<file path="config.mk">
export PLATFORM = asap7
export DESIGN_NAME = seq_ctrl
export DESIGN_NICKNAME = d
export VERILOG_FILES = /design/src/rtl/seq_ctrl_pkg.sv /design/src/rtl/seq_phase_timer.sv /design/src/rtl/seq_ctrl.sv
export SDC_FILE = /design/constraint.sdc
export NUM_CORES = 1
export LEC_CHECK = 0
export CORE_UTILIZATION = 45
export CORNER = BC
export DETAILED_ROUTE_END_ITERATION = 10
export DONT_BUFFER_PORTS = 1
export PLACE_DENSITY_LB_ADDON = 0.25
export SETUP_SLACK_MARGIN = 50.0
export SLEW_MARGIN = 20
export SYNTH_ARGS = -nofsm -noshare
export SYNTH_HDL_FRONTEND = slang
export SYNTH_SLANG_ARGS = --single-unit
</file>
<file path="constraint.sdc">
# times in ps, capacitances in fF
create_clock -name clk -period 945 [get_ports clk]
set_input_delay 141.75 -clock clk [delete_from_list [all_inputs] [get_ports clk]]
set_output_delay 141.75 -clock clk [all_outputs]
set_load 2 [all_outputs]
</file>
<file path="src/rtl/seq_ctrl_pkg.sv">
// -----------------------------------------------------------------------------
// seq_ctrl_pkg
// Shared types and defaults for the SAR ADC conversion sequencer.
//   state_t    : sequencer FSM states
//   *_DEF      : default widths for NBITS / TW / CW
//   phase_len  : maps a programmed phase length of 0 to 1 cycle
// -----------------------------------------------------------------------------
package seq_ctrl_pkg;

    localparam int NBITS_DEF = 12;
    localparam int TW_DEF    = 8;
    localparam int CW_DEF    = 16;

    typedef enum logic [2:0] {
        IDLE  = 3'd0,
        INIT  = 3'd1,
        SAMP  = 3'd2,
        CMP   = 3'd3,
        LOGIC = 3'd4
    } state_t;

    // A phase always lasts at least one cycle, so a zero field means 1.
    function automatic int unsigned phase_len(input int unsigned len);
        return (len == 0) ? 1 : len;
    endfunction

endpackage

</file>
<file path="src/rtl/seq_phase_timer.sv">
// -----------------------------------------------------------------------------
// seq_phase_timer
// Loadable down-counter that times one sequencer phase.
//   clk, reset_b : clock, async active-low reset
//   load         : (re)start a phase; takes effect at the next edge
//   len          : phase length in cycles, must already be >= 1
//   last         : high during the final cycle of the current phase
// -----------------------------------------------------------------------------
module seq_phase_timer #(
    parameter int TW = 8
) (
    input  logic          clk,
    input  logic          reset_b,
    input  logic          load,
    input  logic [TW-1:0] len,
    output logic          last
);

    logic [TW-1:0] cnt_q;

    // The counter holds the number of cycles remaining after the current one,
    // so a phase of length L counts L-1 down to 0.
    always_ff @(posedge clk or negedge reset_b) begin
        if (!reset_b) begin
            cnt_q <= '0;
        end else if (load) begin
            // NOTE: sequential state uses non-blocking assignments so every
            // flop samples pre-edge values, independent of statement order.
            cnt_q <= len - TW'(1);
        end else if (cnt_q != '0) begin
            cnt_q <= cnt_q - TW'(1);
        end
    end

    assign last = (cnt_q == '0);

endmodule

</file>
<file path="src/rtl/seq_ctrl.sv">
// -----------------------------------------------------------------------------
// seq_ctrl
// Programmable conversion sequencer for the SAR ADC core. Generates the
// INIT / SAMP / CMP / LOGIC strobes and assembles the serial comparator
// decisions into parallel result words.
//   clk, reset_b           : clock, async active-low reset
//   start                  : single-cycle burst request (ignored while busy)
//   abort                  : synchronous stop back to IDLE
//   cfg_t_init/samp/cmp/logic : phase lengths in cycles (0 treated as 1)
//   cfg_n_conv             : conversions per burst, 0 = continuous
//   comp_out               : comparator decision from the core
//   seq_init/samp/cmp/logic: sequencing strobes to the core
//   data_out, data_valid   : last completed result, one-cycle update pulse
//   busy                   : high in every state except IDLE
//   conv_cnt               : conversions completed in the current burst
// -----------------------------------------------------------------------------
module seq_ctrl
    import seq_ctrl_pkg::*;
#(
    parameter int NBITS = NBITS_DEF,
    parameter int TW    = TW_DEF,
    parameter int CW    = CW_DEF
) (
    input  logic             clk,
    input  logic             reset_b,
    input  logic             start,
    input  logic             abort,
    input  logic [TW-1:0]    cfg_t_init,
    input  logic [TW-1:0]    cfg_t_samp,
    input  logic [TW-1:0]    cfg_t_cmp,
    input  logic [TW-1:0]    cfg_t_logic,
    input  logic [CW-1:0]    cfg_n_conv,
    input  logic             comp_out,
    output logic             seq_init,
    output logic             seq_samp,
    output logic             seq_cmp,
    output logic             seq_logic,
    output logic [NBITS-1:0] data_out,
    output logic             data_valid,
    output logic             busy,
    output logic [CW-1:0]    conv_cnt
);

    localparam int            BW      = (NBITS > 1) ? $clog2(NBITS) : 1;
    localparam logic [BW-1:0] MSB_IDX = BW'(NBITS - 1);

    state_t           state_q, state_d;
    logic [BW-1:0]    bit_idx_q;
    logic [NBITS-1:0] shift_q;
    logic [NBITS-1:0] data_q;
    logic [CW-1:0]    cnt_q;
    logic [CW-1:0]    cnt_inc;

    // Shadow copies of the configuration, captured on an accepted start.
    logic [TW-1:0]    t_init_q, t_samp_q, t_cmp_q, t_logic_q;
    logic [CW-1:0]    n_conv_q;

    logic             init_q, samp_q, cmp_q, logic_q;
    logic             valid_q, busy_q;

    logic             phase_last;
    logic             timer_load;
    logic [TW-1:0]    len_raw;
    logic [TW-1:0]    timer_len;

    logic             start_acc, cmp_end, logic_end, conv_done, burst_end;

    // -------------------------------------------------------------------------
    // Next-state and phase-timer reload logic
    // -------------------------------------------------------------------------
    always_comb begin
        // NOTE: every signal gets a default first so no path leaves it
        // unassigned, which would otherwise infer a latch.
        state_d    = state_q;
        timer_load = 1'b0;
        len_raw    = '0;

        cnt_inc   = cnt_q + CW'(1);
        start_acc = (state_q == IDLE) && start && !abort;
        cmp_end   = (state_q == CMP) && phase_last && !abort;
        logic_end = (state_q == LOGIC) && phase_last && !abort;
        conv_done = logic_end && (bit_idx_q == '0);
        burst_end = conv_done && (n_conv_q != '0) && (cnt_inc == n_conv_q);

        if (abort) begin
            state_d = IDLE;
        end else begin
            unique case (state_q)
                IDLE: begin
                    if (start) begin
                        state_d    = INIT;
                        timer_load = 1'b1;
                        // Shadows load on this same edge, so use the live value.
                        len_raw    = cfg_t_init;
                    end
                end
                INIT: begin
                    if (phase_last) begin
                        state_d    = SAMP;
                        timer_load = 1'b1;
                        len_raw    = t_samp_q;
                    end
                end
                SAMP: begin
                    if (phase_last) begin
                        state_d    = CMP;
                        timer_load = 1'b1;
                        len_raw    = t_cmp_q;
                    end
                end
                CMP: begin
                    if (phase_last) begin
                        state_d    = LOGIC;
                        timer_load = 1'b1;
                        len_raw    = t_logic_q;
                    end
                end
                LOGIC: begin
                    if (phase_last) begin
                        timer_load = 1'b1;
                        if (bit_idx_q != '0) begin
                            state_d = CMP;
                            len_raw = t_cmp_q;
                        end else if (burst_end) begin
                            state_d = IDLE;
                        end else begin
                            state_d = INIT;
                            len_raw = t_init_q;
                        end
                    end
                end
                default: state_d = IDLE;
            endcase
        end

        timer_len = TW'(phase_len(32'(len_raw)));
    end

    seq_phase_timer #(
        .TW (TW)
    ) u_timer (
        .clk     (clk),
        .reset_b (reset_b),
        .load    (timer_load),
        .len     (timer_len),
        .last    (phase_last)
    );

    // -------------------------------------------------------------------------
    // FSM state, datapath and registered outputs
    // -------------------------------------------------------------------------
    always_ff @(posedge clk or negedge reset_b) begin
        if (!reset_b) begin
            state_q   <= IDLE;
            bit_idx_q <= '0;
            // NOTE: the shift register is reset like any other flop: its
            // contents reach data_out, so they must never be undefined.
            shift_q   <= '0;
            data_q    <= '0;
            cnt_q     <= '0;
            t_init_q  <= '0;
            t_samp_q  <= '0;
            t_cmp_q   <= '0;
            t_logic_q <= '0;
            n_conv_q  <= '0;
            init_q    <= 1'b0;
            samp_q    <= 1'b0;
            cmp_q     <= 1'b0;
            logic_q   <= 1'b0;
            valid_q   <= 1'b0;
            busy_q    <= 1'b0;
        end else begin
            state_q <= state_d;

            // Strobes follow the state being entered, so they are flop outputs
            // aligned with state_q.
            init_q  <= (state_d == INIT);
            samp_q  <= (state_d == SAMP);
            cmp_q   <= (state_d == CMP);
            logic_q <= (state_d == LOGIC);
            busy_q  <= (state_d != IDLE);
            valid_q <= 1'b0;

            if (start_acc) begin
                t_init_q  <= cfg_t_init;
                t_samp_q  <= cfg_t_samp;
                t_cmp_q   <= cfg_t_cmp;
                t_logic_q <= cfg_t_logic;
                n_conv_q  <= cfg_n_conv;
                bit_idx_q <= MSB_IDX;
                cnt_q     <= '0;
            end

            if (cmp_end) begin
                shift_q[bit_idx_q] <= comp_out;
            end

            if (logic_end) begin
                if (bit_idx_q != '0) begin
                    bit_idx_q <= bit_idx_q - BW'(1);
                end else begin
                    data_q    <= shift_q;
                    valid_q   <= 1'b1;
                    cnt_q     <= cnt_inc;
                    bit_idx_q <= MSB_IDX;
                end
            end
        end
    end

    assign seq_init   = init_q;
    assign seq_samp   = samp_q;
    assign seq_cmp    = cmp_q;
    assign seq_logic  = logic_q;
    assign data_out   = data_q;
    assign data_valid = valid_q;
    assign busy       = busy_q;
    assign conv_cnt   = cnt_q;

endmodule

</file>
==> tab_implementation.tex, run 1 <==
\begin{tabular}{lr}
\hline
Metric & Value \\
\hline
\multicolumn{2}{l}{\textbf{Detailed routing}} \\
\quad M2 Routed Length & 705 um \\
\quad Wire length per cell & 2.21 um \\
\quad Via count of the routed design & 6059 \\
\quad Number of DRC violations after detailed routing & 0 \\
\quad Ratio of routed vias to standard cells & 7.21 \\
\quad Total length of routed wires & 1860 um \\
\quad M4 Routed Length & 193 um \\
\quad Amount of wire on M3 after detailed routing & 877 um \\
\quad Number of violations reported at the end of detailed-routing iteration 0 & 199 \\
\quad Remaining number of nets flagged by the antenna check after routing & 0 \\
\quad Initial DRT Pass Iterations & 4 \\
\multicolumn{2}{l}{\textbf{Clocking}} \\
\quad Clock slew seen by the registers of the worst setup and hold paths & 26 ps \\
\quad Number of H-tree levels & 3 \\
\quad Number of buffers on the longest clock path & 2 \\
\quad Root buffer selected by CTS & BUFx4\_ASAP7\_75t\_R \\
\quad Later-pin clock latency in the skew report & 53 ps \\
\quad Total CTS buffers & 9 \\
\quad Count of clock tree sinks & 108 \\
\quad Hold-fix buffer count after cts & 0 \\
\quad \# Post-CTS Setup Buffers & 0 \\
\quad Resized cells post-CTS & 0 \\
\quad Clock tree from TritonCTS & built \\
\multicolumn{2}{l}{\textbf{Synth}} \\
\quad Cell count after synthesis & 644 \\
\quad Top cells by area, synth & DFFASRHQNx1\_ASAP7\_75t\_R, AO21x1\_ASAP7\_75t\_R, OA21x2\_ASAP7\_75t\_R \\
\quad Area fraction of the dominant cell type after synthesis & 45.2\% \\
\quad Number of storage elements in the synthesis netlist & 108 \\
\quad Mapped Area & 90.6 um\^{}2 \\
\quad Async S/R FF share, synth & 100\% \\
\quad Sequential cell area fraction in the yosys report & 45.2\% \\
\quad Leading area contributor after synthesis & DFFASRHQNx1\_ASAP7\_75t\_R \\
\quad Warnings from Yosys & 1 \\
\quad Number of unique standard cell types used by synthesis & 41 \\
\quad Top cell types by occurrence after synthesis & DFFASRHQNx1\_ASAP7\_75t\_R, AO21x1\_ASAP7\_75t\_R, INVx1\_ASAP7\_75t\_R \\
\quad Primary FF master, synth & DFFASRHQNx1\_ASAP7\_75t\_R \\
\quad Post-synthesis average cell area & 0.141 um\^{}2 \\
\quad Library cell with the highest instance count after synthesis & DFFASRHQNx1\_ASAP7\_75t\_R \\
\multicolumn{2}{l}{\textbf{Setup path}} \\
\quad Critical path capture point type & flip-flop \\
\quad Required time at the worst-slack endpoint & 982 ps \\
\quad Worst-path cell with the longest stage delay & INVx1\_ASAP7\_75t\_R \\
\quad Worst path depth & 11 \\
\quad Capture point of the worst path & u\_timer.cnt\_q[4] \\
\quad WS Path Type & primary input to flip-flop \\
\quad Crit path DAT & 459 ps \\
\quad Internal reg-to-reg setup slack & 549 ps \\
\quad Nature of the critical path startpoint & primary input \\
\quad First element of the critical path & abort \\
\quad Slowest stage delay, CP & 57 ps \\
\quad Worst path cell trace & INVx1 > AND5x2 > AND3x1 > AND5x1 > AND5x2 > AO21x2 > OA21x2 > AND3x1 > OA21x2 > AND2x2 > AO21x1 \\
\quad Reg2reg start & seq\_logic \\
\quad Dominant delay contributor by cell family on the critical path & simple AND/OR/NAND/NOR gates \\
\quad Buffers \& Inverters on Critical Path & 1 \\
\quad Largest fanout on the critical path & 26 \\
\quad Number of cells on the worst reg-to-reg path & 10 \\
\quad R2r endpoint & u\_timer.cnt\_q[3] \\
\multicolumn{2}{l}{\textbf{Placed design}} \\
\quad Port Buffers & 0 \\
\quad Gpl congestion & 0.629 \\
\quad Detail Placement HPWL & 1390 um \\
\multicolumn{2}{l}{\textbf{Die}} \\
\quad Chip width & 16.2 um \\
\quad I/O pins & 87 \\
\quad Floorplan row count & 52 \\
\quad Area of the die & 262 um\^{}2 \\
\quad Effective utilization at floorplan & 45.6\% \\
\quad Vert. Die Dim & 16.2 um \\
\quad Floorplan core area & 199 um\^{}2 \\
\multicolumn{2}{l}{\textbf{Timing}} \\
\quad Setup repair after global routing missed its margin & no \\
\quad Setup Viol. Count Final & 0 \\
\quad Fraction of the cycle the final worst path needs & 44.6\% \\
\quad Max-slew headroom & 35.5\% \\
\quad Final Critical Period & 422 ps \\
\quad Final-report max-slew violation count & 0 \\
\quad Total Neg Setup Slack & 0 ps \\
\quad Max Clock Skew & 5.16 ps \\
\quad Hold violation total from the final report & 0 \\
\quad Peak clock frequency supported by timing & 2.37 GHz \\
\quad Worst Tran Pin Value & 207 ps \\
\multicolumn{2}{l}{\textbf{Global route}} \\
\quad Total routing usage reported by global routing & 8.60\% \\
\quad Global-route wire length before repair & 2870 um \\
\quad Residual overflow from global routing & 0 \\
\quad Largest net degree at the start of global routing & 109 \\
\quad Vias in the first global route & 5429 \\
\multicolumn{2}{l}{\textbf{Final layout}} \\
\quad Net total in the final layout & 784 \\
\quad Share of final-layout standard cells stronger than drive strength 1 & 20.7\% \\
\quad Number of antenna repair diodes & 0 \\
\quad Area occupied by multi-input gates & 43.8 um\^{}2 \\
\quad Fillers & 1007 \\
\quad P\&R area growth vs syn & 8.53\% \\
\quad Fin util & 49.5\% \\
\quad Sequential cell area in the final layout & 40.9 um\^{}2 \\
\multicolumn{2}{l}{\textbf{Pwr}} \\
\quad Lkg Pwr & 0.0480 uW \\
\quad Maximum vdd drop & 1.07 mV \\
\quad PD cells & 4270 nW/um\^{}2 \\
\multicolumn{2}{l}{\textbf{Status}} \\
\quad Run status & complete, no violations \\
\multicolumn{2}{l}{\textbf{Flow run}} \\
\quad \# Max-Cap Violations & 0 \\
\multicolumn{2}{l}{\textbf{Worst hold path}} \\
\quad Class of the tightest hold or removal check & flip-flop to flip-flop \\
\hline
\end{tabular}
==> kinds of logic (layout without fill, tap and decap cells) <==
group           count (synthesis)  after routing  synth area share, %
simple gates                  232            232                 24.4
buf+inv                       105             90                 6.41
flops                         108            108                 45.2
xor+xnor                       24             24                 4.27
other cells                     1            108               0.0483
compound gates                174            174                 19.6
==> through the flow <==
step                      hold WS [ps]  power [uW]  cells  setup slack, ps  area (um^2)
after detailed placement          40.9         323    824              476         95.7
after global routing              42.5         432    840              522         98.3
after CTS                         41.4         420    840              531         98.3
final                             42.0         419    840              523         98.3
after global placement            40.6         322    824              479         95.7
after floorplan                   39.1         312    751              541         95.3
==> worst min path at each step <==
stage | start | end | depth (start not counted) | slack (ps)
finish | conv_cnt[15] | conv_cnt[15] | 1 | 42
global route | conv_cnt[15] | conv_cnt[15] | 1 | 42
CTS | conv_cnt[15] | conv_cnt[15] | 1 | 41
detailed placement | conv_cnt[15] | conv_cnt[15] | 1 | 41
global placement | conv_cnt[15] | conv_cnt[15] | 1 | 41
floorplan | conv_cnt[15] | conv_cnt[15] | 1 | 39
==> layout make-up <==
cell class / count / area share, %
Multi-Input combinational cell: 430 / 44.5
Clock inverter: 7 / 1.69
Inverter: 74 / 3.29
Clock buffer: 9 / 0.934
Tie cell: 108 / 4.80
Sequential cell: 108 / 41.6
Tap cell: 104 / 3.08
==> per-layer routing <==
metal	vias up	track usage, %
M6	0	0
M7	-	0
M1	2249	-
M3	358	16.2
M2	3386	19.9
M4	64	3.44
M5	2	2.95
==> state kept, by name, indices dropped and copies added, names as in the netlist <==
name / cells
t_cmp_q: 8
u_timer.cnt_q: 8
state_q: 2
data_out: 12
seq_cmp: 1
n_conv_q: 16
seq_samp: 1
seq_logic: 1
t_logic_q: 8
bit_idx_q: 4
busy: 1
data_valid: 1
shift_q: 12
conv_cnt: 16
t_init_q: 8
seq_init: 1
t_samp_q: 8
==> cells in the final DEF (no fill, tap or decap), types with 18 or more instances in the layout <==
cell,n
XNOR2x2_ASAP7_75t_R,18
NOR2x1_ASAP7_75t_R,43
AO21x1_ASAP7_75t_R,76
DFFASRHQNx1_ASAP7_75t_R,108
TIEHIx1_ASAP7_75t_R,108
INVx1_ASAP7_75t_R,74
OR3x1_ASAP7_75t_R,34
AND3x1_ASAP7_75t_R,33
OA21x2_ASAP7_75t_R,52
NAND2x1_ASAP7_75t_R,44
==> power breakdown <==
group	switching [uW]	internal, uW
clock network	68.2	30.8
registers	22.1	164
logic	65.2	69.2
total	155	264
(Power assumes the default switching activity.)
==> run 2: changes to the inputs <==
--- a/config.mk
+++ b/config.mk
@@ -5,6 +5,7 @@
 export SDC_FILE = /design/constraint.sdc
 export NUM_CORES = 1
 export LEC_CHECK = 0
+export ABC_AREA = 1
 export CORE_UTILIZATION = 45
 export CORNER = BC
 export DETAILED_ROUTE_END_ITERATION = 10
==> constraint.sdc (replaced) <==
# times in ps, capacitances in fF
create_clock -name clk -period 350 [get_ports clk]
set_input_delay 52.5 -clock clk [delete_from_list [all_inputs] [get_ports clk]]
set_output_delay 52.5 -clock clk [all_outputs]
set_load 2 [all_outputs]
==> run 2 against run 1 <==
Clock-buffer cell count is 3 higher. Final area is 21% higher. Non-clock buffer count is 105 higher. Routed wire length is 12% higher. Flip-flop and latch count stayed put.
==> tab_implementation.tex, run 2 <==
\begin{tabular}{lr}
\hline
Metric & Value \\
\hline
\multicolumn{2}{l}{\textbf{Placed design}} \\
\quad Gpl congestion & 0.575 (-8.6\%) \\
\quad Post-Place Cell Area & 110 um\^{}2 (+15\%) \\
\quad Cell Count Post-Placement & 984 (+19\%) \\
\quad Port Buffers & 0 (unchanged) \\
\quad Detail Placement HPWL & 1560 um (+12\%) \\
\multicolumn{2}{l}{\textbf{Synth}} \\
\quad Area fraction of the dominant cell type after synthesis & 40.7\% (-4.5 points) \\
\quad Warnings from Yosys & 1 (unchanged) \\
\quad Number of storage elements in the synthesis netlist & 108 (unchanged) \\
\quad Async S/R FF share, synth & 100\% (unchanged) \\
\quad Sequential cell area fraction in the yosys report & 40.7\% (-4.5 points) \\
\quad Number of unique standard cell types used by synthesis & 31 (-24\%) \\
\quad Top cells by area, synth & DFFASRHQNx1\_ASAP7\_75t\_R, NAND2x1\_ASAP7\_75t\_R, NOR2x1\_ASAP7\_75t\_R \\
\quad Library cell with the highest instance count after synthesis & NAND2x1\_ASAP7\_75t\_R \\
\quad Mapped Area & 101 um\^{}2 (+11\%) \\
\quad Leading area contributor after synthesis & DFFASRHQNx1\_ASAP7\_75t\_R \\
\quad Primary FF master, synth & DFFASRHQNx1\_ASAP7\_75t\_R \\
\quad Cell count after synthesis & 756 (+17\%) \\
\quad Post-synthesis average cell area & 0.133 um\^{}2 (-5.4\%) \\
\quad Top cell types by occurrence after synthesis & NAND2x1\_ASAP7\_75t\_R, DFFASRHQNx1\_ASAP7\_75t\_R, INVx1\_ASAP7\_75t\_R \\
\multicolumn{2}{l}{\textbf{Setup path}} \\
\quad Dominant delay contributor by cell family on the critical path & simple AND/OR/NAND/NOR gates \\
\quad First element of the critical path & conv\_cnt[0] \\
\quad Number of cells on the worst reg-to-reg path & 16 (+6) \\
\quad Reg2reg start & conv\_cnt[0] \\
\quad WS Path Type & flip-flop to flip-flop \\
\quad Worst-path cell with the longest stage delay & DFFASRHQNx1\_ASAP7\_75t\_R \\
\quad R2r endpoint & u\_timer.cnt\_q[2] \\
\quad Nature of the critical path startpoint & flip-flop \\
\quad Internal reg-to-reg setup slack & 0.8 ps (-548 ps) \\
\quad Critical path capture point type & flip-flop \\
\quad Worst path cell trace & NOR2x2 > NAND2x2 > BUFx3 > OAI21x1 > NAND2x1 > XOR2x2 > NAND2x1 > NOR2x1 > NAND3x1 > OAI21x1 > OAI21x1 > AO21x2 > NOR2x1 > NAND3x1 > NOR3x2 > AOI21x1 \\
\quad Crit path DAT & 387 ps (-72 ps) \\
\quad Slowest stage delay, CP & 51 ps (-6 ps) \\
\quad Buffers \& Inverters on Critical Path & 1 (unchanged) \\
\quad Largest fanout on the critical path & 7 (-73\%) \\
\quad Required time at the worst-slack endpoint & 388 ps (-594 ps) \\
\quad Most used cell along the critical path & OAI21x1\_ASAP7\_75t\_R \\
\multicolumn{2}{l}{\textbf{Status}} \\
\quad Run status & complete, no violations \\
\multicolumn{2}{l}{\textbf{Global route}} \\
\quad Global-route wire length before repair & 3290 um (+14\%) \\
\quad Vias in the first global route & 6484 (+19\%) \\
\quad Total routing usage reported by global routing & 8.99\% (+0.39 points) \\
\quad Largest net degree at the start of global routing & 109 (unchanged) \\
\quad Residual overflow from global routing & 0 (unchanged) \\
\multicolumn{2}{l}{\textbf{Flow run}} \\
\quad \# Max-Cap Violations & 0 (unchanged) \\
\multicolumn{2}{l}{\textbf{Detailed routing}} \\
\quad Number of DRC violations after detailed routing & 0 (unchanged) \\
\quad Wire length per cell & 1.95 um (-12\%) \\
\quad Via count of the routed design & 7112 (+17\%) \\
\quad Initial DRT Pass Iterations & 3 (-1) \\
\quad Total length of routed wires & 2080 um (+12\%) \\
\quad Remaining number of nets flagged by the antenna check after routing & 0 (unchanged) \\
\quad Ratio of routed vias to standard cells & 6.67 (-7.6\%) \\
\quad Number of violations reported at the end of detailed-routing iteration 0 & 141 (-29\%) \\
\multicolumn{2}{l}{\textbf{Clocking}} \\
\quad Later-pin clock latency in the skew report & 54 ps (about the same) \\
\quad Number of buffers on the longest clock path & 2 (unchanged) \\
\quad Count of clock tree sinks & 108 (unchanged) \\
\quad Number of H-tree levels & 3 (unchanged) \\
\quad Total CTS buffers & 9 (unchanged) \\
\quad Root buffer selected by CTS & BUFx4\_ASAP7\_75t\_R \\
\quad Clock tree from TritonCTS & built \\
\quad Clock slew seen by the registers of the worst setup and hold paths & 24 ps (-2 ps) \\
\multicolumn{2}{l}{\textbf{Final layout}} \\
\quad Most common cell after layout, fill and taps aside & NAND2x1\_ASAP7\_75t\_R \\
\quad Fin util & 53.8\% (+4.3 points) \\
\quad Net total in the final layout & 1005 (+28\%) \\
\quad Post-Layout Inst Area & 119 um\^{}2 (+21\%) \\
\quad Final cell count without fillers & 1067 (+27\%) \\
\quad Commonest cells after routing, fill and taps aside & NAND2x1\_ASAP7\_75t\_R, DFFASRHQNx1\_ASAP7\_75t\_R, TIEHIx1\_ASAP7\_75t\_R, INVx1\_ASAP7\_75t\_R, NOR2x1\_ASAP7\_75t\_R \\
\quad P\&R area growth vs syn & 18.3\% \\
\quad Number of antenna repair diodes & 0 (unchanged) \\
\quad Share of final-layout standard cells stronger than drive strength 1 & 26.2\% (+5.6 points) \\
\multicolumn{2}{l}{\textbf{Die}} \\
\quad Vert. Die Dim & 17.0 um (+4.7\%) \\
\quad Area of the die & 287 um\^{}2 (+9.7\%) \\
\quad Floorplan row count & 55 (+5.8\%) \\
\quad Effective utilization at floorplan & 45.5\% (-0.13 points) \\
\quad Floorplan core area & 221 um\^{}2 (+11\%) \\
\quad Chip width & 17.0 um (+4.7\%) \\
\quad I/O pins & 87 (unchanged) \\
\multicolumn{2}{l}{\textbf{Timing}} \\
\quad Peak clock frequency supported by timing & 2.86 GHz \\
\quad Max-slew headroom & 28.3\% (-7.1 points) \\
\quad Max Clock Skew & 5.26 ps (+0.101 ps) \\
\quad Smallest hold slack & 1.55 ps (-40.4 ps) \\
\quad Final Critical Period & 349 ps \\
\quad Hold violation total from the final report & 0 (unchanged) \\
\quad Worst Tran Pin Value & 229 ps (+22.8 ps) \\
\quad Setup Viol. Count Final & 0 (unchanged) \\
\quad Setup repair after global routing missed its margin & yes \\
\quad Final-report max-slew violation count & 0 (unchanged) \\
\quad Fraction of the cycle the final worst path needs & 99.8\% \\
\quad Total Neg Setup Slack & 0 ps (unchanged) \\
\multicolumn{2}{l}{\textbf{Pwr}} \\
\quad Lkg Pwr & 0.0652 uW (+36\%) \\
\quad Maximum vdd drop & 2.68 mV (+150\%) \\
\quad PD cells & 10600 nW/um\^{}2 (+150\%) \\
\multicolumn{2}{l}{\textbf{Worst hold path}} \\
\quad Class of the tightest hold or removal check & primary input to async pin \\
\hline
\end{tabular}
## run 2: logic make-up (layout without fill, tap and decap cells)
kind of cell	after synthesis	count (layout)	synth area share [%]
buffers and inverters	129	223	6.53
other	1	108	0.0435
flip-flops	108	108	40.7
AND/OR/NAND/NOR	316	316	30.2
XOR/XNOR	15	15	2.39
AO/OA/AOI/OAI	187	187	20.2
## run 2: area by class of cell
| class | count | area [um^2] |
|---|---|---|
| clock buffers | 12 | 1.50 |
| tie cells | 108 | 4.72 |
| flip-flops and latches | 108 | 40.9 |
| repair buffers | 105 | 9.17 |
| clock inverters | 4 | 0.875 |
| well taps | 110 | 3.21 |
| fillers | 1200 | 102 |
| multi-input cells | 518 | 54.1 |
| inverters | 102 | 4.56 |
## run 2: worst max-delay path by stage
stage / endpoint / cells after the start
6_report: u_timer.cnt_q[2] / 16
3_3_place_gp: u_timer.cnt_q[2] / 17
2_1_floorplan: u_timer.cnt_q[2] / 17
5_1_grt: u_timer.cnt_q[2] / 16
3_5_place_dp: u_timer.cnt_q[2] / 17
4_1_cts: u_timer.cnt_q[6] / 17
## run 2: through the flow
stage	setup WS (ps)	total power (uW)
floorplan	-0.255	915
global placement	-2.34	954
detailed placement	-3.89	956
CTS	-2.09	1260
global route	-12.9	1310
finish	0.789	1260
## run 2: routing by layer
layer / global-route usage [%] / routed length (um)
M3: 17.4 / 990
M2: 20.8 / 801
M7: 0 / 0
M5: 3.15 / 85
M4: 2.91 / 203
M6: 0 / 0
## run 2: power breakdown
| part | total, uW | switching, uW | internal [uW] |
|---|---|---|---|
| Clock | 290 | 171 | 118 |
| Sequential | 533 | 64.1 | 469 |
| Combinational | 439 | 243 | 196 |
## run 2: repair_timing
item / CTS / global route
hold buffers: 27 / 9
pin swaps: 29 / 34
cloned: 0 / 0
setup endpoints to repair: 8 / 11
setup buffers: 21 / 10
endpoints found under the hold margin: 134 / 17
